Note: the PDK is modified. The flow below ran on IHP SG13G2 with a modified .lib file, in which the cells' delays, pin capacitances and power were randomly rescaled. The results are therefore not those of the original IHP SG13G2. The other PDK files (.lef, .gds, wire RC) are unchanged.

`config.mk`:
```
export PLATFORM = ihp-sg13g2
export DESIGN_NAME = imem_arbiter_flat
export DESIGN_NICKNAME = d
export VERILOG_FILES = /design/src/rtl/imem_arbiter_if.sv /design/src/rtl/imem_arbiter.sv /design/src/flat_wrapper.sv
export SDC_FILE = /design/constraint.sdc
export NUM_CORES = 1
export LEC_CHECK = 0
export BUFFER_PORTS_ARGS = -buffer_cell sg13g2_buf_2
export CAP_MARGIN = 10
export CELL_PAD_IN_SITES_DETAIL_PLACEMENT = 0
export CELL_PAD_IN_SITES_GLOBAL_PLACEMENT = 2
export CORE_ASPECT_RATIO = 0.8
export CORE_MARGIN = 20
export CORE_UTILIZATION = 15
export DETAILED_ROUTE_END_ITERATION = 8
export LIB_FILES = /design/modified/sg13g2_stdcell_typ_1p20V_25C.lib
export PLACE_DENSITY = 0.87
export REMOVE_ABC_BUFFERS = 1
export SETUP_SLACK_MARGIN = 0.05
export SYNTH_ARGS = -nofsm -noshare
export SYNTH_HDL_FRONTEND = slang
export SYNTH_SLANG_ARGS = --single-unit
```
`constraint.sdc`:
```
create_clock -name clk -period 1 [get_ports clk]
set_input_delay 0.2 -clock clk [delete_from_list [all_inputs] [get_ports clk]]
set_output_delay 0.2 -clock clk [all_outputs]
set_load 0.02 [all_outputs]
```
`src/rtl/imem_arbiter_if.sv`:
```
//------------------------------------------------------------------------------
// imem_arbiter_if
//
// Bundles the three buses that meet at the instruction-memory arbiter:
//   fetch port  : f_req, f_addr -> f_gnt, f_rvalid, f_rdata, f_err
//   loader port : ld_req, ld_addr, ld_wdata, ld_lock -> ld_gnt, ld_count
//   memory port : mem_en, mem_we, mem_addr, mem_wdata <- mem_rdata
//
// Modports:
//   slave  : the arbiter itself (consumes requests, drives grants and memory)
//   master : the surrounding system (fetch stage, loader and memory macro)
//
// DEPTH_LOG2 must match the arbiter instance it is connected to.
//------------------------------------------------------------------------------
interface imem_arbiter_if #(
   parameter int DEPTH_LOG2 = 8
);

   // fetch port
   logic                  f_req;
   logic [31:0]           f_addr;
   logic                  f_gnt;
   logic                  f_rvalid;
   logic [31:0]           f_rdata;
   logic                  f_err;

   // loader port
   logic                  ld_req;
   logic [31:0]           ld_addr;
   logic [31:0]           ld_wdata;
   logic                  ld_lock;
   logic                  ld_gnt;
   logic [DEPTH_LOG2:0]   ld_count;

   // memory macro port
   logic                  mem_en;
   logic                  mem_we;
   logic [DEPTH_LOG2-1:0] mem_addr;
   logic [31:0]           mem_wdata;
   logic [31:0]           mem_rdata;

   modport slave (
      input  f_req,
      input  f_addr,
      output f_gnt,
      output f_rvalid,
      output f_rdata,
      output f_err,
      input  ld_req,
      input  ld_addr,
      input  ld_wdata,
      input  ld_lock,
      output ld_gnt,
      output ld_count,
      output mem_en,
      output mem_we,
      output mem_addr,
      output mem_wdata,
      input  mem_rdata
   );

   modport master (
      output f_req,
      output f_addr,
      input  f_gnt,
      input  f_rvalid,
      input  f_rdata,
      input  f_err,
      output ld_req,
      output ld_addr,
      output ld_wdata,
      output ld_lock,
      input  ld_gnt,
      input  ld_count,
      input  mem_en,
      input  mem_we,
      input  mem_addr,
      input  mem_wdata,
      output mem_rdata
   );

endinterface

```
`src/rtl/imem_arbiter.sv`:
```
//------------------------------------------------------------------------------
// imem_arbiter
//
// Shares a single-port synchronous instruction memory between the core fetch
// port (read-only) and the program loader (write-only). Round-robin between
// the two, with a loader lock that gives the loader exclusive ownership for
// burst downloads. Addresses are checked against the 4*2^DEPTH_LOG2-byte
// window; bad fetches return NOP_WORD with f_err, bad loader writes are
// silently dropped.
//
// Ports:
//   clk    : clock, all state changes on the rising edge
//   rst_n  : synchronous active-low reset
//   bus    : imem_arbiter_if.slave carrying fetch, loader and memory buses
//
// Parameters:
//   DEPTH_LOG2 : log2 of memory depth in 32-bit words
//   NOP_WORD   : instruction returned on an errored fetch
//------------------------------------------------------------------------------
module imem_arbiter #(
   parameter int          DEPTH_LOG2 = 8,
   parameter logic [31:0] NOP_WORD   = 32'h00000013
) (
   input  logic           clk,
   input  logic           rst_n,
   imem_arbiter_if.slave  bus
);

   //---------------------------------------------------------------------------
   // Constants
   //---------------------------------------------------------------------------
   localparam logic [0:0] ST_SHARED = 1'b0;
   localparam logic [0:0] ST_LOCKED = 1'b1;

   // encoding of the last_gnt register
   localparam logic GNT_F  = 1'b0;
   localparam logic GNT_LD = 1'b1;

   // requester index into the per-port decode arrays
   localparam int IDX_F  = 0;
   localparam int IDX_LD = 1;

   localparam logic [DEPTH_LOG2:0] LD_COUNT_MAX = {1'b1, {DEPTH_LOG2{1'b0}}};

   //---------------------------------------------------------------------------
   // State
   //---------------------------------------------------------------------------
   logic [0:0]          state_reg;
   logic [0:0]          state_next;
   logic                last_gnt_reg;
   logic                last_gnt_next;
   logic                f_rvalid_reg;
   logic                f_rvalid_next;
   logic                f_err_reg;
   logic                f_err_next;
   logic [DEPTH_LOG2:0] ld_count_reg;
   logic [DEPTH_LOG2:0] ld_count_next;

   //---------------------------------------------------------------------------
   // Per-requester address decode
   //---------------------------------------------------------------------------
   logic [31:0]           req_addr  [2];
   logic [1:0]            addr_err;
   logic [DEPTH_LOG2-1:0] word_addr [2];

   assign req_addr[IDX_F]  = bus.f_addr;
   assign req_addr[IDX_LD] = bus.ld_addr;

   // Both ports share the same window check: word aligned and no bits set
   // above the top of the memory.
   genvar gi;
   generate
      for (gi = 0; gi < 2; gi++) begin : g_addr_dec
         logic misaligned;
         logic out_of_range;

         assign misaligned   = |req_addr[gi][1:0];
         assign out_of_range = |req_addr[gi][31:DEPTH_LOG2+2];
         assign addr_err[gi] = misaligned | out_of_range;
         assign word_addr[gi] = req_addr[gi][DEPTH_LOG2+1:2];
      end
   endgenerate

   //---------------------------------------------------------------------------
   // Arbitration
   //---------------------------------------------------------------------------
   logic lock_hold;
   logic f_gnt_c;
   logic ld_gnt_c;
   logic f_mem_ok;
   logic ld_mem_ok;

   // The lock is only honoured while ld_lock stays high; the first cycle with
   // ld_lock low is already arbitrated as SHARED.
   assign lock_hold = (state_reg == ST_LOCKED) && bus.ld_lock;

   always_comb begin
      f_gnt_c  = 1'b0;
      ld_gnt_c = 1'b0;
      if (!rst_n) begin
         f_gnt_c  = 1'b0;
         ld_gnt_c = 1'b0;
      end else if (lock_hold) begin
         ld_gnt_c = bus.ld_req;
      end else if (bus.f_req && bus.ld_req) begin
         // conflict: the side that did not win last time wins now
         if (last_gnt_reg == GNT_LD) begin
            f_gnt_c = 1'b1;
         end else begin
            ld_gnt_c = 1'b1;
         end
      end else begin
         f_gnt_c  = bus.f_req;
         ld_gnt_c = bus.ld_req;
      end
   end

   // A granted request with a bad address still consumes its turn but never
   // reaches the memory.
   assign f_mem_ok  = f_gnt_c  && !addr_err[IDX_F];
   assign ld_mem_ok = ld_gnt_c && !addr_err[IDX_LD];

   //---------------------------------------------------------------------------
   // Next-state logic
   //---------------------------------------------------------------------------
   always_comb begin
      state_next = ST_SHARED;
      if (lock_hold) begin
         state_next = ST_LOCKED;
      end else if (ld_gnt_c && bus.ld_lock) begin
         state_next = ST_LOCKED;
      end
   end

   always_comb begin
      last_gnt_next = last_gnt_reg;
      if (ld_gnt_c) begin
         last_gnt_next = GNT_LD;
      end else if (f_gnt_c) begin
         last_gnt_next = GNT_F;
      end
   end

   always_comb begin
      ld_count_next = ld_count_reg;
      if (ld_mem_ok && (ld_count_reg != LD_COUNT_MAX)) begin
         ld_count_next = ld_count_reg + 1'b1;
      end
   end

   assign f_rvalid_next = f_gnt_c;
   assign f_err_next    = f_gnt_c && addr_err[IDX_F];

   //---------------------------------------------------------------------------
   // Registers
   //---------------------------------------------------------------------------
   always_ff @(posedge clk) begin
      if (!rst_n) begin
         state_reg    <= ST_SHARED;
         last_gnt_reg <= GNT_LD;
         f_rvalid_reg <= 1'b0;
         f_err_reg    <= 1'b0;
         ld_count_reg <= '0;
      end else begin
         state_reg    <= state_next;
         last_gnt_reg <= last_gnt_next;
         f_rvalid_reg <= f_rvalid_next;
         f_err_reg    <= f_err_next;
         ld_count_reg <= ld_count_next;
      end
   end

   //---------------------------------------------------------------------------
   // Outputs
   //---------------------------------------------------------------------------
   assign bus.f_gnt    = f_gnt_c;
   assign bus.ld_gnt   = ld_gnt_c;
   assign bus.f_rvalid = f_rvalid_reg;
   assign bus.f_err    = f_err_reg;
   // memory read data arrives one cycle after the grant, aligned with f_rvalid
   assign bus.f_rdata  = f_err_reg ? NOP_WORD : bus.mem_rdata;
   assign bus.ld_count = ld_count_reg;

   assign bus.mem_en    = f_mem_ok || ld_mem_ok;
   assign bus.mem_we    = ld_mem_ok;
   assign bus.mem_addr  = ld_gnt_c ? word_addr[IDX_LD] : word_addr[IDX_F];
   assign bus.mem_wdata = ld_mem_ok ? bus.ld_wdata : 32'h0;

endmodule
```
`src/flat_wrapper.sv`:
```
// flat-port wrapper written by rule: the top's interface ports become plain ports
module imem_arbiter_flat 
#(
   parameter int          DEPTH_LOG2 = 8,
   parameter logic [31:0] NOP_WORD   = 32'h00000013
)
  (clk, rst_n, bus_f_req, bus_f_addr, bus_f_gnt, bus_f_rvalid, bus_f_rdata, bus_f_err, bus_ld_req, bus_ld_addr, bus_ld_wdata, bus_ld_lock, bus_ld_gnt, bus_ld_count, bus_mem_en, bus_mem_we, bus_mem_addr, bus_mem_wdata, bus_mem_rdata);
  imem_arbiter_if #(.DEPTH_LOG2(DEPTH_LOG2)) bus_i ();
  input  logic clk;
  input  logic rst_n;
  input wire logic [$bits(bus_i.f_req)-1:0] bus_f_req;
  input wire logic [$bits(bus_i.f_addr)-1:0] bus_f_addr;
  output wire logic [$bits(bus_i.f_gnt)-1:0] bus_f_gnt;
  output wire logic [$bits(bus_i.f_rvalid)-1:0] bus_f_rvalid;
  output wire logic [$bits(bus_i.f_rdata)-1:0] bus_f_rdata;
  output wire logic [$bits(bus_i.f_err)-1:0] bus_f_err;
  input wire logic [$bits(bus_i.ld_req)-1:0] bus_ld_req;
  input wire logic [$bits(bus_i.ld_addr)-1:0] bus_ld_addr;
  input wire logic [$bits(bus_i.ld_wdata)-1:0] bus_ld_wdata;
  input wire logic [$bits(bus_i.ld_lock)-1:0] bus_ld_lock;
  output wire logic [$bits(bus_i.ld_gnt)-1:0] bus_ld_gnt;
  output wire logic [$bits(bus_i.ld_count)-1:0] bus_ld_count;
  output wire logic [$bits(bus_i.mem_en)-1:0] bus_mem_en;
  output wire logic [$bits(bus_i.mem_we)-1:0] bus_mem_we;
  output wire logic [$bits(bus_i.mem_addr)-1:0] bus_mem_addr;
  output wire logic [$bits(bus_i.mem_wdata)-1:0] bus_mem_wdata;
  input wire logic [$bits(bus_i.mem_rdata)-1:0] bus_mem_rdata;
  assign bus_i.f_req = bus_f_req;
  assign bus_i.f_addr = bus_f_addr;
  assign bus_f_gnt = bus_i.f_gnt;
  assign bus_f_rvalid = bus_i.f_rvalid;
  assign bus_f_rdata = bus_i.f_rdata;
  assign bus_f_err = bus_i.f_err;
  assign bus_i.ld_req = bus_ld_req;
  assign bus_i.ld_addr = bus_ld_addr;
  assign bus_i.ld_wdata = bus_ld_wdata;
  assign bus_i.ld_lock = bus_ld_lock;
  assign bus_ld_gnt = bus_i.ld_gnt;
  assign bus_ld_count = bus_i.ld_count;
  assign bus_mem_en = bus_i.mem_en;
  assign bus_mem_we = bus_i.mem_we;
  assign bus_mem_addr = bus_i.mem_addr;
  assign bus_mem_wdata = bus_i.mem_wdata;
  assign bus_i.mem_rdata = bus_mem_rdata;
  imem_arbiter #(.DEPTH_LOG2(DEPTH_LOG2), .NOP_WORD(NOP_WORD)) u_core (.clk(clk), .rst_n(rst_n), .bus(bus_i));
endmodule
```
`ihp-sg13g2_excerpts/config.mk`:
```
# From ihp-sg13g2/config.mk (excerpt)
# The design's config.mk overrides what is set with ?=.
export DONT_USE_CELLS += \
sg13g2_lgcp_1 \
sg13g2_sighold \
sg13g2_slgcp_1 \
sg13g2_dfrbp_2
export MIN_ROUTING_LAYER    ?= Metal2
export MAX_ROUTING_LAYER    ?= Metal5
```
`ihp-sg13g2_excerpts/tech.lef`:
```
# From ihp-sg13g2/lef/sg13g2_tech.lef (excerpt)
LAYER Metal2
  TYPE ROUTING ;
  DIRECTION VERTICAL ;
  PITCH 0.48 ;
  WIDTH 0.20 ;
END Metal2
LAYER Metal3
  TYPE ROUTING ;
  DIRECTION HORIZONTAL ;
  PITCH 0.42 ;
  WIDTH 0.20 ;
END Metal3
LAYER Metal4
  TYPE ROUTING ;
  DIRECTION VERTICAL ;
  PITCH 0.48 ;
  WIDTH 0.20 ;
END Metal4
LAYER Metal5
  TYPE ROUTING ;
  DIRECTION HORIZONTAL ;
  PITCH 0.42 ;
  WIDTH 0.20 ;
END Metal5
# From ihp-sg13g2/lef/sg13g2_stdcell.lef (excerpt)
SITE CoreSite
  CLASS CORE ;
  SIZE 0.48 BY 3.78 ;
END CoreSite
```
`ihp-sg13g2_excerpts/setRC.tcl`:
```
# From ihp-sg13g2/setRC.tcl (excerpt)
# kohm/um and pF/um, for estimates until the routed wires are extracted.
set_layer_rc -layer Metal2 -resistance 2.53519E-03 -capacitance 1.69121E-04
set_layer_rc -layer Metal3 -resistance 1.54329E-03 -capacitance 1.82832E-04
set_layer_rc -layer Metal4 -resistance 6.31424E-04 -capacitance 1.66454E-04
set_layer_rc -layer Metal5 -resistance 6.84051E-04 -capacitance 8.57431E-05
set_wire_rc -signal -resistance 2.07259E-03 -capacitance 1.73072E-04
set_wire_rc -clock -resistance 2.48603E-03 -capacitance 1.44812E-04
```
`ihp-sg13g2_excerpts/modified/cells.lib`:
```
/* modified .lib: these are not the original PDK's values */
/* Excerpt of the modified library that the flow read. It holds, for a selection of cell families,
   the type with the most total area after synthesis of run 1. Some cells of the worst setup path
   after layout of run 1 are included. Some of that path's arcs have their delay table, with only
   the index points near the path's slews and loads. Further tables are examples, with their first
   few index points only. Everything else is left out. */
/* /design/modified/sg13g2_stdcell_typ_1p20V_25C.lib (modified) */
library (sg13g2_stdcell_typ_1p20V_25C) {
  delay_model : table_lookup;
  capacitive_load_unit (1,pf);
  leakage_power_unit : "1pW";
  time_unit : "1ns";
  voltage_unit : "1V";
  nom_voltage : 1.2;
  power_lut_template (POWER_7x7ds1) {
    variable_1 : input_transition_time;
    variable_2 : total_output_net_capacitance;
  }
  lu_table_template (TIMING_DELAY_7x7ds1) {
    variable_1 : input_net_transition;
    variable_2 : total_output_net_capacitance;
  }
  power_lut_template (passive_POWER_7x1ds1) {
    variable_1 : input_transition_time;
  }
  cell (sg13g2_a21o_1) {
    area : 12.7008;
    cell_leakage_power : 77.565;
    pin (X) {
      direction : "output";
      function : "((A1*A2)+B1)";
      timing () {
        related_pin : "A1";
        timing_sense : positive_unate;
        timing_type : combinational;
        cell_rise (TIMING_DELAY_7x7ds1) {
          index_1 ("0.0186, 0.0966");
          index_2 ("0.001, 0.0234");
          values ( \
            "0.0573458, 0.107537", \
            "0.0828165, 0.133096" \
          );
        }
      }
    }
    pin (A1) {
      direction : "input";
      capacitance : 0.00263605;
    }
    pin (A2) {
      direction : "input";
      capacitance : 0.00272312;
    }
    pin (B1) {
      direction : "input";
      capacitance : 0.00255268;
    }
  }
  cell (sg13g2_and2_1) {
    area : 9.072;
    cell_leakage_power : 63.3006;
    pin (X) {
      direction : "output";
      function : "(A*B)";
      timing () {
        related_pin : "A";
        timing_sense : positive_unate;
        timing_type : combinational;
        cell_rise (TIMING_DELAY_7x7ds1) {
          index_1 ("0.0186, 0.0966, 0.174");
          index_2 ("0.001, 0.0234");
          values ( \
            "0.0490601, 0.0999607", \
            "0.0728805, 0.124501", \
            "0.0885121, 0.140744" \
          );
        }
      }
      internal_power () {
        related_pin : "B";
        rise_power (POWER_7x7ds1) {
          index_1 ("0.0186, 0.0966, 0.174");
          index_2 ("0.001, 0.0234");
          values ( \
            "0.00572132, 0.006016", \
            "0.00554082, 0.0058046", \
            "0.00550794, 0.00572782" \
          );
        }
      }
    }
    pin (A) {
      direction : "input";
      capacitance : 0.00193235;
    }
    pin (B) {
      direction : "input";
      capacitance : 0.00192745;
    }
  }
  cell (sg13g2_buf_1) {
    area : 7.2576;
    cell_leakage_power : 39.7141;
    pin (X) {
      direction : "output";
      function : "A";
    }
    pin (A) {
      direction : "input";
      capacitance : 0.00217285;
    }
  }
  cell (sg13g2_buf_16) {
    area : 45.36;
    pin (X) {
      direction : "output";
      function : "A";
      timing () {
        related_pin : "A";
        timing_sense : positive_unate;
        timing_type : combinational;
        cell_fall (TIMING_DELAY_7x7ds1) {
          index_1 ("0.0186, 0.0966, 0.174");
          index_2 ("0.001, 0.3744");
          values ( \
            "0.0366113, 0.0751448", \
            "0.0580911, 0.097375", \
            "0.0723527, 0.112821" \
          );
        }
      }
    }
    pin (A) {
      direction : "input";
      capacitance : 0.0163679;
    }
  }
  cell (sg13g2_buf_2) {
    area : 9.072;
    pin (X) {
      direction : "output";
      function : "A";
      timing () {
        related_pin : "A";
        timing_sense : positive_unate;
        timing_type : combinational;
        cell_rise (TIMING_DELAY_7x7ds1) {
          index_1 ("0.0186, 0.0966, 0.174");
          index_2 ("0.001, 0.0468");
          values ( \
            "0.0325196, 0.0731972", \
            "0.0542349, 0.0955393", \
            "0.0682851, 0.110449" \
          );
        }
      }
    }
    pin (A) {
      direction : "input";
      capacitance : 0.00251449;
    }
  }
  cell (sg13g2_buf_8) {
    area : 23.5872;
    pin (X) {
      direction : "output";
      function : "A";
      timing () {
        related_pin : "A";
        timing_sense : positive_unate;
        timing_type : combinational;
        cell_rise (TIMING_DELAY_7x7ds1) {
          index_1 ("0.0186, 0.0966");
          index_2 ("0.001, 0.1872");
          values ( \
            "0.0324048, 0.0746524", \
            "0.0543335, 0.0972631" \
          );
        }
      }
    }
    pin (A) {
      direction : "input";
      capacitance : 0.00822315;
    }
  }
  cell (sg13g2_dfrbpq_1) {
    area : 48.9888;
    cell_leakage_power : 311.415;
    pin (Q) {
      direction : "output";
      function : "IQ";
      timing () {
        related_pin : "CLK";
        timing_sense : non_unate;
        timing_type : rising_edge;
        cell_rise (TIMING_DELAY_7x7ds1) {
          index_1 ("0.0186, 0.0966, 0.174");
          index_2 ("0.001, 0.0234");
          values ( \
            "0.0812822, 0.115209", \
            "0.100819, 0.135045", \
            "0.114167, 0.14833" \
          );
        }
      }
    }
    pin (CLK) {
      direction : "input";
      capacitance : 0.00243732;
      internal_power () {
        rise_power (passive_POWER_7x1ds1) {
          index_1 ("0.0186, 0.0966, 0.174");
          values ( \
            "0.0111573, 0.0107671, 0.0107938" \
          );
        }
      }
    }
    pin (D) {
      direction : "input";
      capacitance : 0.00124927;
    }
    pin (RESET_B) {
      direction : "input";
      capacitance : 0.00447626;
    }
    ff (IQ,IQN) {
      clear : "RESET_B'";
      clocked_on : "CLK";
      next_state : "D";
    }
  }
  cell (sg13g2_inv_1) {
    area : 5.4432;
    cell_leakage_power : 48.5125;
    pin (Y) {
      direction : "output";
      function : "!(A)";
      timing () {
        related_pin : "A";
        timing_sense : negative_unate;
        timing_type : combinational;
        cell_rise (TIMING_DELAY_7x7ds1) {
          index_1 ("0.0186, 0.0966");
          index_2 ("0.001, 0.0234, 0.039");
          values ( \
            "0.0100767, 0.0415995, 0.0627871", \
            "0.0195184, 0.0624157, 0.0844476" \
          );
        }
      }
    }
    pin (A) {
      direction : "input";
      capacitance : 0.00240866;
    }
  }
  cell (sg13g2_mux2_1) {
    area : 18.144;
    cell_leakage_power : 98.5356;
    pin (X) {
      direction : "output";
      function : "(!S*A0)+(S*A1)";
      timing () {
        related_pin : "A0";
        timing_sense : positive_unate;
        timing_type : combinational;
        cell_rise (TIMING_DELAY_7x7ds1) {
          index_1 ("0.0186, 0.0966");
          index_2 ("0.001, 0.0234, 0.039");
          values ( \
            "0.037326, 0.070691, 0.0916632", \
            "0.0541046, 0.0876269, 0.108645" \
          );
        }
      }
      internal_power () {
        related_pin : "S";
        rise_power (POWER_7x7ds1) {
          index_1 ("0.0186, 0.0966, 0.174");
          index_2 ("0.001, 0.0234, 0.039");
          values ( \
            "0.0112552, 0.0117271, 0.0117612", \
            "0.0111419, 0.0115899, 0.0116624", \
            "0.0111032, 0.0114635, 0.0115398" \
          );
        }
      }
    }
    pin (A0) {
      direction : "input";
      capacitance : 0.00214102;
    }
    pin (A1) {
      direction : "input";
      capacitance : 0.00222115;
    }
    pin (S) {
      direction : "input";
      capacitance : 0.00388874;
    }
  }
  cell (sg13g2_nand2_1) {
    area : 7.2576;
    cell_leakage_power : 36.5605;
    pin (Y) {
      direction : "output";
      function : "!(A*B)";
    }
    pin (A) {
      direction : "input";
      capacitance : 0.00279935;
    }
    pin (B) {
      direction : "input";
      capacitance : 0.00288878;
    }
  }
  cell (sg13g2_nand4_1) {
    area : 10.8864;
    pin (Y) {
      direction : "output";
      function : "!(A*B*C*D)";
      timing () {
        related_pin : "C";
        timing_sense : negative_unate;
        timing_type : combinational;
        cell_fall (TIMING_DELAY_7x7ds1) {
          index_1 ("0.0186, 0.0966");
          index_2 ("0.001, 0.0234");
          values ( \
            "0.04593, 0.149126", \
            "0.0608072, 0.166519" \
          );
        }
      }
    }
    pin (A) {
      direction : "input";
      capacitance : 0.0027849;
    }
    pin (B) {
      direction : "input";
      capacitance : 0.00292003;
    }
    pin (C) {
      direction : "input";
      capacitance : 0.0029382;
    }
    pin (D) {
      direction : "input";
      capacitance : 0.00290936;
    }
  }
  cell (sg13g2_nor2b_1) {
    area : 9.072;
    cell_leakage_power : 98.9961;
    pin (Y) {
      direction : "output";
      function : "!(A+!B_N)";
    }
    pin (A) {
      direction : "input";
      capacitance : 0.00298195;
    }
    pin (B_N) {
      direction : "input";
      capacitance : 0.00231125;
    }
  }
  cell (sg13g2_nor3_2) {
    area : 16.3296;
    pin (Y) {
      direction : "output";
      function : "!(A+B+C)";
      timing () {
        related_pin : "B";
        timing_sense : negative_unate;
        timing_type : combinational;
        cell_rise (TIMING_DELAY_7x7ds1) {
          index_1 ("0.0186, 0.0966");
          index_2 ("0.001, 0.0468");
          values ( \
            "0.0439943, 0.183189", \
            "0.0606856, 0.202972" \
          );
        }
      }
    }
    pin (A) {
      direction : "input";
      capacitance : 0.00587488;
    }
    pin (B) {
      direction : "input";
      capacitance : 0.00586684;
    }
    pin (C) {
      direction : "input";
      capacitance : 0.00568329;
    }
  }
  cell (sg13g2_nor4_2) {
    area : 21.7728;
    pin (Y) {
      direction : "output";
      function : "!(A+B+C+D)";
      timing () {
        related_pin : "A";
        timing_sense : negative_unate;
        timing_type : combinational;
        cell_rise (TIMING_DELAY_7x7ds1) {
          index_1 ("0.0186, 0.0966");
          index_2 ("0.001, 0.0468");
          values ( \
            "0.0756187, 0.262558", \
            "0.0929288, 0.280242" \
          );
        }
      }
    }
    pin (A) {
      direction : "input";
      capacitance : 0.00587406;
    }
    pin (B) {
      direction : "input";
      capacitance : 0.0058315;
    }
    pin (C) {
      direction : "input";
      capacitance : 0.0057855;
    }
    pin (D) {
      direction : "input";
      capacitance : 0.00564465;
    }
  }
  cell (sg13g2_or2_1) {
    area : 9.072;
    cell_leakage_power : 60.8944;
    pin (X) {
      direction : "output";
      function : "(A+B)";
      timing () {
        related_pin : "A";
        timing_sense : positive_unate;
        timing_type : combinational;
        cell_rise (TIMING_DELAY_7x7ds1) {
          index_1 ("0.0186, 0.0966");
          index_2 ("0.001, 0.0234, 0.039");
          values ( \
            "0.0343837, 0.074628, 0.101122", \
            "0.0570535, 0.0976171, 0.124144" \
          );
        }
      }
    }
    pin (A) {
      direction : "input";
      capacitance : 0.00237;
    }
    pin (B) {
      direction : "input";
      capacitance : 0.00220524;
    }
  }
  cell (sg13g2_tiehi) {
    area : 7.2576;
    cell_leakage_power : 32.517;
    pin (L_HI) {
      direction : "output";
      function : "1";
    }
  }
}
```
The following results are with the modified .lib, not the original.
== Yosys cells after proc, flatten, opt, wreduce, memory -nomap -nowiden ==
Cells that the tools add are included.

* Register bits: 13
* Input port bits: 133
* Word-level logic and storage cells: 38

* Add/subtract/negate cells: 1
* Equality and inequality tests: 1
* Mux-type cells: 13
* Bitwise gates (word level): 3
* Reductions and logical operators: 15

{| class="wikitable"
|+ Operator list
! kind !! count
|-
| $mux 32 || 2
|-
| $reduce_or 22->1 || 2
|-
| $mux 1 || 10
|-
| $add 9x1->9 const B || 1
|-
| $ne 9x9->1 const B || 1
|-
| $mux 8 || 1
|-
| $logic_and 1x1->1 || 7
|-
| $reduce_or 2->1 || 3
|-
| $logic_not 1->1 || 2
|-
| $or 1x1->1 || 2
|-
| $logic_or 1x1->1 || 1
|-
| $not 1->1 || 1
|}

== Longest topological paths before layout ==
Gate-level depths: netlist of run 1.

* Word-level depth: 7
* Depth in mapped cells: 6
* Gate-level depth less buffers: 5

== Worst setup path after synthesis of run 1 ==
OpenSTA, ideal clock, no wires.

* Path kind: in2out
* Start: input bus_ld_addr[26]
* End: output bus_mem_wdata[22]
* Arrival time: 684 ps
* Data required time: 800 ps
* Setup slack: 116 ps
* Stages on the path: 5
* Path through: nor4_2 > nand4_1 > nor3_2 > buf_8 > and2_1

* Word-level cells in the longest chain between the ends: 5

{| class="wikitable"
|+ RTL lines
! element !! line !! text
|-
| start: declaration || flat_wrapper.sv:18 || <nowiki>input wire logic [$bits(bus_i.ld_addr)-1:0] bus_ld_addr;</nowiki>
|-
| $reduce_or 22->1 || imem_arbiter.sv:78 || <nowiki>assign out_of_range = |req_addr[gi][31:DEPTH_LOG2+2];</nowiki>
|-
| $or 1x1->1 || imem_arbiter.sv:79 || <nowiki>assign addr_err[gi] = misaligned | out_of_range;</nowiki>
|-
| $logic_not 1->1 || imem_arbiter.sv:121 || <nowiki>assign ld_mem_ok = ld_gnt_c && !addr_err[IDX_LD];</nowiki>
|-
| $logic_and 1x1->1 || imem_arbiter.sv:121 ||
|-
| net bus_mem_we || flat_wrapper.sv:24 || <nowiki>output wire logic [$bits(bus_i.mem_we)-1:0] bus_mem_we;</nowiki>
|-
| $mux 32 || imem_arbiter.sv:187 || <nowiki>assign bus.mem_wdata = ld_mem_ok ? bus.ld_wdata : 32'h0;</nowiki>
|-
| end: declaration || flat_wrapper.sv:26 || <nowiki>output wire logic [$bits(bus_i.mem_wdata)-1:0] bus_mem_wdata;</nowiki>
|}

The timed path passes the listed nets, and every way through them passes these cells.

== Worst setup path after layout of run 1 ==
* Start: input bus_ld_addr[30]
* End: output bus_mem_wdata[17]

* Word-level cells in the longest chain between the ends: 5

{| class="wikitable"
|+ RTL lines
! element !! line
|-
| $reduce_or 22->1 || imem_arbiter.sv:78
|-
| $or 1x1->1 || imem_arbiter.sv:79
|-
| $logic_not 1->1 || imem_arbiter.sv:121
|-
| $logic_and 1x1->1 || imem_arbiter.sv:121
|-
| $mux 32 || imem_arbiter.sv:187
|}

Every way passes these cells.

== Use of the excerpt's cells after synthesis of run 1 ==
{| class="wikitable"
|+ Instances and area
! cell !! count !! area of all instances (µm²)
|-
| dfrbpq_1 || 13 || 636.9
|-
| and2_1 || 41 || 372.0
|-
| mux2_1 || 17 || 308.4
|-
| nor2b_1 || 31 || 281.2
|-
| nor4_2 || 4 || 87.1
|-
| buf_1 || 10 || 72.6
|-
| buf_8 || 3 || 70.8
|-
| nand2_1 || 7 || 50.8
|-
| nand4_1 || 4 || 43.5
|-
| inv_1 || 5 || 27.2
|-
| or2_1 || 3 || 27.2
|-
| a21o_1 || 2 || 25.4
|-
| nor3_2 || 1 || 16.3
|-
| tiehi || 1 || 7.3
|-
| types not in the excerpt (7) || 48 || 477.2
|-
| total || 190 || 2503.9
|}

== Slew, load and delay along the final worst setup path of run 1 ==
Loads are pin plus wire capacitance. Wire resistance can move a delay away from a plain table lookup.

* Path kind: in2out
* Arrival at the input port: 0.2000 ns

{| class="wikitable"
|+ Arc by arc
! cell !! pins !! edge in and out !! wire delay to the input (ns) !! input transition (ns) !! fanout !! load (pF) !! arc delay (ns) !! arrival at the output (ns)
|-
| buf_16 || A->X || fall->fall || 0.0004 || 0.0007 || 2 || 0.0168 || 0.0333 || 0.2336
|-
| nor4_2 || A->Y || fall->rise || 0.0004 || 0.0108 || 1 || 0.0064 || 0.0958 || 0.3298
|-
| nand4_1 || C->Y || rise->fall || 0.0001 || 0.0772 || 1 || 0.0095 || 0.0971 || 0.4269
|-
| nor3_2 || B->Y || fall->rise || 0.0002 || 0.0810 || 1 || 0.0089 || 0.0817 || 0.5088
|-
| buf_8 || A->X || rise->rise || 0.0000 || 0.0638 || 8 || 0.0644 || 0.0587 || 0.5676
|-
| buf_8 || A->X || rise->rise || 0.0021 || 0.0265 || 7 || 0.0213 || 0.0392 || 0.6088
|-
| and2_1 || A->X || rise->rise || 0.0004 || 0.0139 || 1 || 0.0069 || 0.0609 || 0.6701
|-
| buf_2 || A->X || rise->rise || 0.0001 || 0.0295 || 1 || 0.0252 || 0.0568 || 0.7270
|}

* Arrival time: 0.7274 ns
* Data required time: 0.8000 ns
* Setup slack: 0.0726 ns

The following results are with the modified .lib, not the original.
==> results.py, run 1 <==
metrics = {
    "worst_setup_path": {
        "arrival_ps": 730,
        "critPathRequiredTime_ps": 800,
        "crit_top_cell": "buf_8",
        "crit_path_end_kind": "output pin",
        "max_stage_delay_ps": 100,
        "r2r-start": "u_core.state_reg",
        "rrSetupSlack_ps": 350,
        "crit_family": "simple AND/OR/NAND/NOR gates",
        "worstPathCellList": "buf_16, nor4_2, nand4_1, nor3_2, buf_8, buf_8, and2_1, buf_2",
        "reg2reg_depth": 6,
        "worst-path-buf-inv": 4,
        "r2r_end": "u_core.bus.ld_count[3]",
        "path_max_fanout": 8,
        "crit_slowest_cell": "nor4_2",
        "worst_setup_path_start_kind": "primary input",
        "critical_path_class": "in -> out",
    },
    "layout": {
        "final_common_cell": "buf_2",
        "stdcell_area_mm2": 0.00490,
        "drive_above_1_share_pct": 54.6,
        "largest_reg_flops": 9,
        "n_antenna_cell": 0,
        "nets": 566,
        "layout_common_cells": "213 x buf_2, 41 x and2_1, 31 x nor2b_1",
        "synthToLayoutAreaGrowth_pct": 95.9,
    },
    "route": {
        "via_per_inst": 4.84,
        "drtIter0Drc": 83,
        "vias": 2090,
        "drtPass1Iterations": 4,
        "ant_nets": 0,
        "wl_per_cell_um": 29.0,
        "drc": 0,
        "routed_wl_mm": 12.5,
    },
    "die": {
        "num_rows": 29,
        "die_area_mm2": 0.0287,
        "fp.dieH_um": 156,
        "taps": 0,
        "io_pins": 220,
        "placeableCoreArea_mm2": 0.0158,
        "initial_core_util_pct": 15.9,
        "die_width_um": 184,
    },
    "sta": {
        "drv_fanout": 0,
        "finalSetupViolations": 0,
        "slew_headroom_pct": 95.5,
        "hold_viol_final": 0,
        "slew_viol_final": 0,
        "period_share_pct": 92.7,
        "tightest_slew_ps": 114,
        "rsz0062_at_grt": "true",
        "finClkSkew_ps": 0.292,
        "fin_crit_ps": 927,
        "fmax_ghz": 1.08,
        "holdWs_ps": 167,
    },
    "pwr": {
        "p_leak_nw": 392,
        "combPwrFrac_pct": 32.4,
        "pwr-share-clk_pct": 25.3,
        "p_int_mw": 1.36,
        "p_sw_share_pct": 20.7,
        "ir_worst_vdd_mv": 3.58,
        "seqPwrFrac_pct": 42.3,
        "power.density_mw_per_mm2": 350,
        "total_power_mw": 1.72,
        "switchingPower_mw": 0.356,
    },
    "yosys": {
        "ys_ff_latch": 13,
        "synth_cells": 190,
        "synthTopCellsByArea": "dfrbpq_1 25%, and2_1 15%, mux2_1 12%",
        "yosys.area.top_type": "dfrbpq_1",
        "synth.avg_cell_area_um2": 13.2,
        "synthFlopType": "dfrbpq_1",
        "synthesis.area_mm2": 0.00250,
        "synthDominantCellAreaShare_pct": 25.4,
        "yosys_warnings": 1,
        "seq_area_frac_synth_pct": 25.4,
        "ys_types": 21,
    },
    "global_routing": {
        "grt.total_usage_pct": 5.47,
        "grt_pass1_wl_mm": 17.2,
        "antenna_found_initial": 0,
        "grt_pass1_vias": 2216,
        "grt-ovfl-total": 0,
        "grt_max_degree": 9,
    },
    "place": {
        "place_area_mm2": 0.00457,
        "numPortBuffers": 219,
        "place_congestion": 0.658,
        "hpwlAfterDp_mm": 11.3,
    },
    "min_path": {
        "holdPathStages": 2,
        "hp-start": "u_core.state_reg",
        "min_path_type": "reg -> reg",
        "min_to": "u_core.state_reg",
    },
    "clock_tree": {
        "clock_sinks": 13,
        "cts_tree": "done",
        "cts_root_buf": "buf_8",
        "cts_buffers": 3,
        "clk_path_buf_depth": 2,
        "ctsHoldBuffers": 0,
        "clk_pin_slew_ps": 20,
        "h-tree-depth": 1,
        "clk_latency_ps": 70,
    },
    "outcome": {
        "status": "complete, no violations",
    },
    "job": {
        "cap_viol_max_count": 0,
    },
}
[worst register-to-register path: cells and delay by family, from the launching register on]
kind | cells | stage delay, ps
AOI/OAI and AO/OA | 1 | 100
DFF | 1 | 90
muxes | 1 | 90
buffers and inverters | 2 | 150
and+or+nand+nor | 2 | 180
[cells in the mapped netlist (4+ instances only)]
master / n
mux2_1: 17
nand2_1: 7
nand4_1: 4
nor4_2: 4
and2_1: 41
buf_1: 10
nor2_1: 13
and4_1: 4
nor2b_1: 31
dfrbpq_1: 13
nor4_1: 24
inv_1: 5
[through the flow]
| stage | std cells | setup WS, ps | TNS (ps) | utilization, % |
|---|---|---|---|---|
| floorplan | 189 | -63.6 | -2080 | - |
| global placement | 426 | 45.1 | 0 | 28.9 |
| detailed placement | 426 | -26.6 | -464 | 28.9 |
| CTS | 431 | 52.0 | 0 | 29.6 |
| global route | 432 | 18.5 | 0 | 31.1 |
| finish | 432 | 72.6 | 0 | 31.1 |
[layout make-up]
cell class | count | area, um^2
multi-input cells | 158 | 1690
fillers | 1073 | 10900
inverters | 5 | 27.2
flip-flops and latches | 13 | 637
clock buffers | 4 | 79.8
tie cells | 13 | 94.3
repair buffers | 239 | 2380
[power groups by stage]
| stage | Sequential (mW) | Combinational [mW] | Clock, mW |
|---|---|---|---|
| 6_report | 0.726 | 0.556 | 0.435 |
| 2_1_floorplan | 0.739 | 0.168 | 0 |
| 5_1_grt | 0.727 | 0.592 | 0.461 |
| 3_3_place_gp | 0.730 | 0.525 | 0 |
| 4_1_cts | 0.727 | 0.534 | 0.445 |
| 3_5_place_dp | 0.730 | 0.532 | 0 |
[how the worst max path moves through the flow]
| stage | start | cells past startpoint | slack (ps) | endpoint |
|---|---|---|---|---|
| 2_1_floorplan | bus_f_req | 4 | -60 | bus_mem_wdata[0] |
| 3_3_place_gp | bus_ld_addr[26] | 7 | 50 | bus_mem_wdata[24] |
| 3_5_place_dp | bus_ld_addr[26] | 7 | -30 | bus_mem_wdata[24] |
| 4_1_cts | bus_ld_addr[27] | 8 | 50 | bus_mem_wdata[24] |
| 5_1_grt | bus_ld_addr[30] | 8 | 20 | bus_mem_wdata[17] |
| 6_report | bus_ld_addr[30] | 8 | 70 | bus_mem_wdata[17] |
[logic make-up (layout without fill, tap and decap cells)]
kind of cell	Yosys count	in the layout	synth area share [%]
compound gates	3	3	1.38
buf+inv	18	248	6.81
flops	13	13	25.4
mux	17	17	12.3
other cells	1	13	0.290
simple gates	138	138	53.8
[metal layers]
metal   GRT usage, %  up-vias  routed length (um)
Metal5             0        -                   0
Metal4             0        0                  97
Metal3          9.65       26                6040
Metal1             -     1139                   -
Metal2          12.5      925                6390
[repair_timing]
| action | in CTS | in global routing |
|---|---|---|
| endpoints found under the hold margin | 0 | 0 |
| gates resized for setup | 0 | 19 |
| setup endpoints to repair | 34 | 36 |
| pin swaps | 2 | 26 |
| setup buffers | 1 | 1 |
(Power assumes the default switching activity.)
==> run 2: changes to the inputs <==
- PLACE_DENSITY: 0.87 -> unset
- PLACE_DENSITY_LB_ADDON: unset -> 0.1
- RECOVER_POWER: unset -> 100
The following results are with the modified .lib, not the original.
==> run 2 against run 1 <==
Against the previous run:
- sequential cell count unchanged
- non-clock buffer count unchanged
- via count decreased by 4.9%
- worst setup slack got worse by 23 ps
- maximum frequency decreased by 2.4%
- clock power about the same
- routed wire length decreased by 0.67%
- clock-buffer cell count unchanged
- die area unchanged
- critical endpoint is now bus_mem_wdata[14]
==> results.py, run 2 (same netlist as run 1, synthesis figures left out) <==
metrics = {
    "layout": {
        "n_antenna_cell": 0,
        "fin_cells": 432,
        "drive_above_1_share_pct": 36.1,
        "layout_common_cells": "138 x buf_2, 92 x buf_1, 41 x and2_1",
        "fin_util_pct": 29.9,
        "n_fill_cell": 1135,
        "largest_reg_flops": 9,
        "final_common_cell": "buf_2",
        "synthToLayoutAreaGrowth_pct": 88.4,
        "nets": 566,
    },
    "outcome": {
        "status": "complete, no violations",
    },
    "place": {
        "place_congestion": 0.627,
        "post-place-ws_ps": 19.1,
        "dp.cells": 427,
        "hpwlAfterDp_mm": 11.4,
        "numPortBuffers": 219,
    },
    "sta": {
        "slew_headroom_pct": 95.7,
        "drv_fanout": 0,
        "tightest_slew_ps": 108,
        "finalSetupViolations": 0,
        "final.setup.worst_slack_ps": 49.6,
        "slew_viol_final": 0,
        "rsz0062_at_grt": "true",
        "fin_crit_ps": 950,
        "finClkSkew_ps": 2.08,
        "fmax_ghz": 1.05,
        "period_share_pct": 95.0,
        "hold_viol_final": 0,
        "holdWs_ps": 164,
    },
    "worst_setup_path": {
        "path_max_fanout": 8,
        "critPathRequiredTime_ps": 800,
        "crit_path_end_kind": "output pin",
        "arrival_ps": 750,
        "worstPathCellList": "buf_2, nor4_2, nand4_1, nor3_2, buf_8, buf_8, and2_1, buf_1",
        "crit_family": "simple AND/OR/NAND/NOR gates",
        "critical_path_class": "in -> out",
        "worst-path-buf-inv": 4,
        "worst_setup_path_start_kind": "primary input",
        "max_stage_delay_ps": 100,
        "crit_top_cell": "buf_8",
        "r2r-start": "u_core.last_gnt_reg",
        "crit_slowest_cell": "nand4_1",
        "rrSetupSlack_ps": 350,
        "startpoint": "bus_ld_addr[27]",
    },
    "route": {
        "ant_nets": 0,
        "drc": 0,
        "drtPass1Iterations": 4,
        "via_per_inst": 4.60,
        "vias": 1988,
        "routed_wl_mm": 12.4,
        "wl_per_cell_um": 28.8,
        "drtIter0Drc": 41,
    },
    "clock_tree": {
        "cts_buffers": 3,
        "clock_sinks": 13,
        "cts_root_buf": "buf_8",
        "clk_latency_ps": 70,
        "ctsHoldBuffers": 0,
        "h-tree-depth": 1,
        "clk_pin_slew_ps": 20,
        "cts_tree": "done",
        "clk_path_buf_depth": 2,
    },
    "pwr": {
        "seqPwrFrac_pct": 43.7,
        "p_leak_nw": 391,
        "p_sw_share_pct": 20.7,
        "power.density_mw_per_mm2": 353,
        "combPwrFrac_pct": 30.4,
        "switchingPower_mw": 0.345,
        "total_power_mw": 1.67,
        "pwr-share-clk_pct": 25.9,
        "p_int_mw": 1.32,
        "ir_worst_vdd_mv": 5.57,
    },
    "global_routing": {
        "antenna_found_initial": 0,
        "grt_pass1_vias": 2111,
        "grt_max_degree": 9,
        "grt.total_usage_pct": 5.41,
        "grt-ovfl-total": 0,
        "grt_pass1_wl_mm": 16.8,
    },
    "job": {
        "cap_viol_max_count": 0,
    },
    "die": {
        "taps": 0,
        "placeableCoreArea_mm2": 0.0158,
        "die_area_mm2": 0.0287,
        "die_width_um": 184,
        "fp.dieH_um": 156,
        "initial_core_util_pct": 15.9,
        "num_rows": 29,
        "io_pins": 220,
    },
    "min_path": {
        "hp-start": "u_core.state_reg",
        "min_path_type": "reg -> reg",
    },
}
-- run 2: power by group through the flow --
stage               Combinational (mW)  Sequential, mW  Clock (mW)
floorplan                        0.168           0.739           0
global placement                 0.535           0.731           0
detailed placement               0.529           0.731           0
CTS                              0.531           0.728       0.441
global route                     0.541           0.728       0.468
finish                           0.506           0.727       0.432
-- run 2: through the flow --
stage | TNS, ps | area [um^2]
after floorplan | -2080 | 2450
after global placement | 0 | 4600
after detailed placement | 0 | 4600
after CTS | 0 | 4690
after global routing | 0 | 4720
final | 0 | 4720
-- run 2: area by class of cell --
class | count | area, um^2 | area share (%)
tie cells | 13 | 94.3 | 2.00
multi-input cells | 158 | 1690 | 35.8
inverters | 5 | 27.2 | 0.577
clock buffers | 4 | 79.8 | 1.69
flip-flops and latches | 13 | 637 | 13.5
repair buffers | 239 | 2190 | 46.4
-- run 2: what timing repair did --
action / CTS / global route
setup buffers: 0 / 1
setup endpoints to repair: 24 / 28
pin swaps: 2 / 24
gates resized for setup: 2 / 18
cloned: 0 / 0
endpoints found under the hold margin: 0 / 0
-- run 2: worst reg2reg max path, stage by stage, from the launching register on --
cell      delay (ps)
dfrbpq_1          90
and2_1            50
a21o_1            90
buf_1             50
buf_1             90
nor4_1           130
mux2_1            90
-- run 2: final timing paths --
kind | end | cells past startpoint
max | bus_mem_wdata[14] | 8
max reg2reg | u_core.bus.ld_count[5] | 6
min | u_core.state_reg | 2
min reg2reg | u_core.state_reg | 2
-- run 2: routing by layer --
| layer | wire [um] | share of wire [%] | GRT usage, % |
|---|---|---|---|
| Metal5 | 0 | 0 | 0 |
| Metal4 | 13 | 0.10 | 0 |
| Metal3 | 6580 | 53 | 10.2 |
| Metal2 | 5860 | 47 | 11.5 |
==> run 3: changes to the inputs <==
- ABC_AREA: unset -> 1
- CORE_UTILIZATION: 15 -> 16
The following results are with the modified .lib, not the original.
==> run 3 against run 2 <==
Against the previous run:
- core utilization is 0.72 points lower
- largest cell class unchanged
- sequential share of layout area down 0.21 points
- routed wire length rose by 2.5%
- register-to-register slack better by 30 ps
==> results.py, run 3 <==
metrics = {
    "layout": {
        "layout_common_cells": "142 x buf_2, 90 x buf_1, 35 x nand2_1",
        "nets": 601,
        "largest_reg_flops": 9,
        "final_common_cell": "buf_2",
        "drive_above_1_share_pct": 43.5,
        "n_antenna_cell": 0,
        "synthToLayoutAreaGrowth_pct": 77.3,
        "fin_util_pct": 29.2,
        "n_fill_cell": 1224,
    },
    "place": {
        "place_congestion": 0.613,
        "hpwlAfterDp_mm": 11.6,
        "numPortBuffers": 219,
    },
    "clock_tree": {
        "cts_buffers": 3,
        "clk_latency_ps": 70,
        "clk_path_buf_depth": 2,
        "h-tree-depth": 1,
        "cts_tree": "done",
        "clock_sinks": 13,
        "cts_root_buf": "buf_8",
        "ctsHoldBuffers": 0,
        "clk_pin_slew_ps": 20,
    },
    "global_routing": {
        "grt_max_degree": 9,
        "grt_pass1_vias": 2189,
        "grt-ovfl-total": 0,
        "antenna_found_initial": 0,
        "grt.total_usage_pct": 5.53,
        "grt_pass1_wl_mm": 17.2,
    },
    "route": {
        "drc": 0,
        "routed_wl_mm": 12.8,
        "metal2Wirelength_mm": 7.40,
        "drtIter0Drc": 62,
        "route.metal3.wl_mm": 5.26,
        "drtPass1Iterations": 4,
        "highest_layer": "Metal4",
        "metal4_length_um": 100,
        "wl_per_cell_um": 27.3,
        "via_per_inst": 4.52,
        "vias": 2109,
        "ant_nets": 0,
    },
    "worst_setup_path": {
        "arrival_ps": 720,
        "worst-path-buf-inv": 5,
        "crit_family": "simple AND/OR/NAND/NOR gates",
        "crit_path_end_kind": "output pin",
        "worst_setup_path_start_kind": "primary input",
        "crit_slowest_cell": "nand3_1",
        "critical_path_class": "in -> out",
        "critPathRequiredTime_ps": 800,
        "worstPathCellList": "buf_2, nor2_2, nand2_2, nor2_1, nand3_1, nor2_2, inv_4, buf_4, buf_1, nor2b_2, buf_8",
        "rrSetupSlack_ps": 380,
        "crit_top_cell": "nor2_2",
        "path_max_fanout": 8,
        "reg2reg_depth": 10,
        "startpoint": "bus_ld_addr[18]",
        "r2r-start": "u_core.bus.ld_count[0]",
        "r2r_end": "u_core.bus.ld_count[6]",
        "cp.depth": 11,
        "max_stage_delay_ps": 80,
        "worst_setup_path_endpoint": "bus_mem_wdata[23]",
    },
    "sta": {
        "slew_headroom_pct": 92.3,
        "fmax_ghz": 1.09,
        "finClkSkew_ps": 0.307,
        "rsz0062_at_grt": "false",
        "finalSetupViolations": 0,
        "fin_crit_ps": 917,
        "tns_ps": 0,
        "hold_viol_final": 0,
        "drv_fanout": 0,
        "tightest_slew_ps": 193,
        "slew_viol_final": 0,
        "period_share_pct": 91.7,
    },
    "yosys": {
        "yosys.area.top_type": "dfrbpq_1",
        "synth_cells": 223,
        "synthFlopType": "dfrbpq_1",
        "synthDominantCellAreaShare_pct": 23.6,
        "synthesis.area_mm2": 0.00270,
        "ys_ff_latch": 13,
        "synthTopCellsByArea": "dfrbpq_1 24%, nor2b_2 14%, nor2b_1 11%",
        "yosysMostFrequentCell": "nand2_1",
        "synth.avg_cell_area_um2": 12.1,
        "ys_types": 25,
        "yosys-top-cells-count": "36 x nand2_1, 34 x nor2b_1, 29 x nor2b_2, 20 x inv_1, 15 x nor2_2",
        "yosys_warnings": 1,
        "seq_area_frac_synth_pct": 23.6,
    },
    "pwr": {
        "seqPwrFrac_pct": 43.3,
        "p_int_mw": 1.34,
        "combPwrFrac_pct": 31.0,
        "power.density_mw_per_mm2": 350,
        "pwr-share-clk_pct": 25.8,
        "p_leak_nw": 407,
        "p_sw_share_pct": 20.1,
        "switchingPower_mw": 0.338,
        "ir_worst_vdd_mv": 7.63,
    },
    "die": {
        "num_rows": 30,
        "die_width_um": 185,
        "die_area_mm2": 0.0290,
        "taps": 0,
        "placeableCoreArea_mm2": 0.0164,
        "fp.dieH_um": 156,
        "initial_core_util_pct": 16.4,
        "io_pins": 220,
    },
    "job": {
        "cap_viol_max_count": 0,
    },
    "min_path": {
        "min_path_type": "reg -> reg",
    },
    "outcome": {
        "status": "complete, no violations",
    },
}
## run 3: cell types whose count changed in the layout (fill, tap and decap cells not counted), moves of 5 or more
cell / delta
nor2_2: +15
nor4_1: -18
inv_1: +15
nand3_1: +8
nor2b_2: +29
nand2_1: +28
nand2_2: +6
buf_8: -6
mux2_1: -9
xnor2_1: +5
and2_1: -38
## run 3: stage by stage
| stage | std cells | setup WS (ps) | area, um^2 | hold WS [ps] | power, mW |
|---|---|---|---|---|---|
| final | 467 | 82.7 | 4790 | 152 | 1.68 |
| after global routing | 467 | 4.95 | 4790 | 163 | 1.75 |
| after CTS | 464 | 68.8 | 4870 | 155 | 1.74 |
| after detailed placement | 460 | 69.1 | 4790 | 153 | 1.29 |
| after global placement | 460 | 92.9 | 4790 | 152 | 1.29 |
| after floorplan | 226 | 8.60 | 2670 | 142 | 0.947 |
## run 3: cells by family after synthesis
logic type	synth area share (%)
muxes	5.37
and+or+nand+nor	56.2
xor gates and xnor gates	4.30
other	0.268
DFF	23.6
AOI/OAI and AO/OA	1.48
buffers and inverters	8.79
## run 3: routing by layer
layer / up-vias / GRT usage (%)
Metal5: - / 0
Metal3: 8 / 8.77
Metal1: 1171 / -
Metal2: 930 / 14.0
Metal4: 0 / 0
## run 3: layout make-up
type	count	area [um^2]	share of cell area (%)
Timing Repair Buffer	237	2040	42.5
Clock buffer	4	79.8	1.67
Tie cell	13	94.3	1.97
Inverter	21	120	2.50
Sequential cell	13	637	13.3
Multi-Input combinational cell	179	1830	38.1
## run 3: repair_timing
action                     in CTS  in global routing
setup buffers                   0                  3
setup endpoints to repair       0                 18
gates resized for setup         0                  8
## run 3: power by group through the flow
stage	Clock [mW]	Sequential [mW]	Combinational, mW
4_1_cts	0.453	0.727	0.558
5_1_grt	0.469	0.728	0.556
3_3_place_gp	0	0.731	0.556
3_5_place_dp	0	0.731	0.557
2_1_floorplan	0	0.739	0.209
6_report	0.433	0.727	0.520
## run 3: tightest hold or removal path, stage by stage (launching register included)
cell and delay, ps:
dfrbpq_1 90, nand2_2 20, o21ai_1 30
## run 3: worst min path at each step
stage,end,start,cells past startpoint
2_1_floorplan,u_core.state_reg,u_core.state_reg,2
3_3_place_gp,u_core.state_reg,u_core.state_reg,2
3_5_place_dp,u_core.state_reg,u_core.state_reg,2
4_1_cts,u_core.state_reg,u_core.state_reg,2
5_1_grt,u_core.state_reg,u_core.state_reg,2
6_report,u_core.state_reg,u_core.state_reg,2
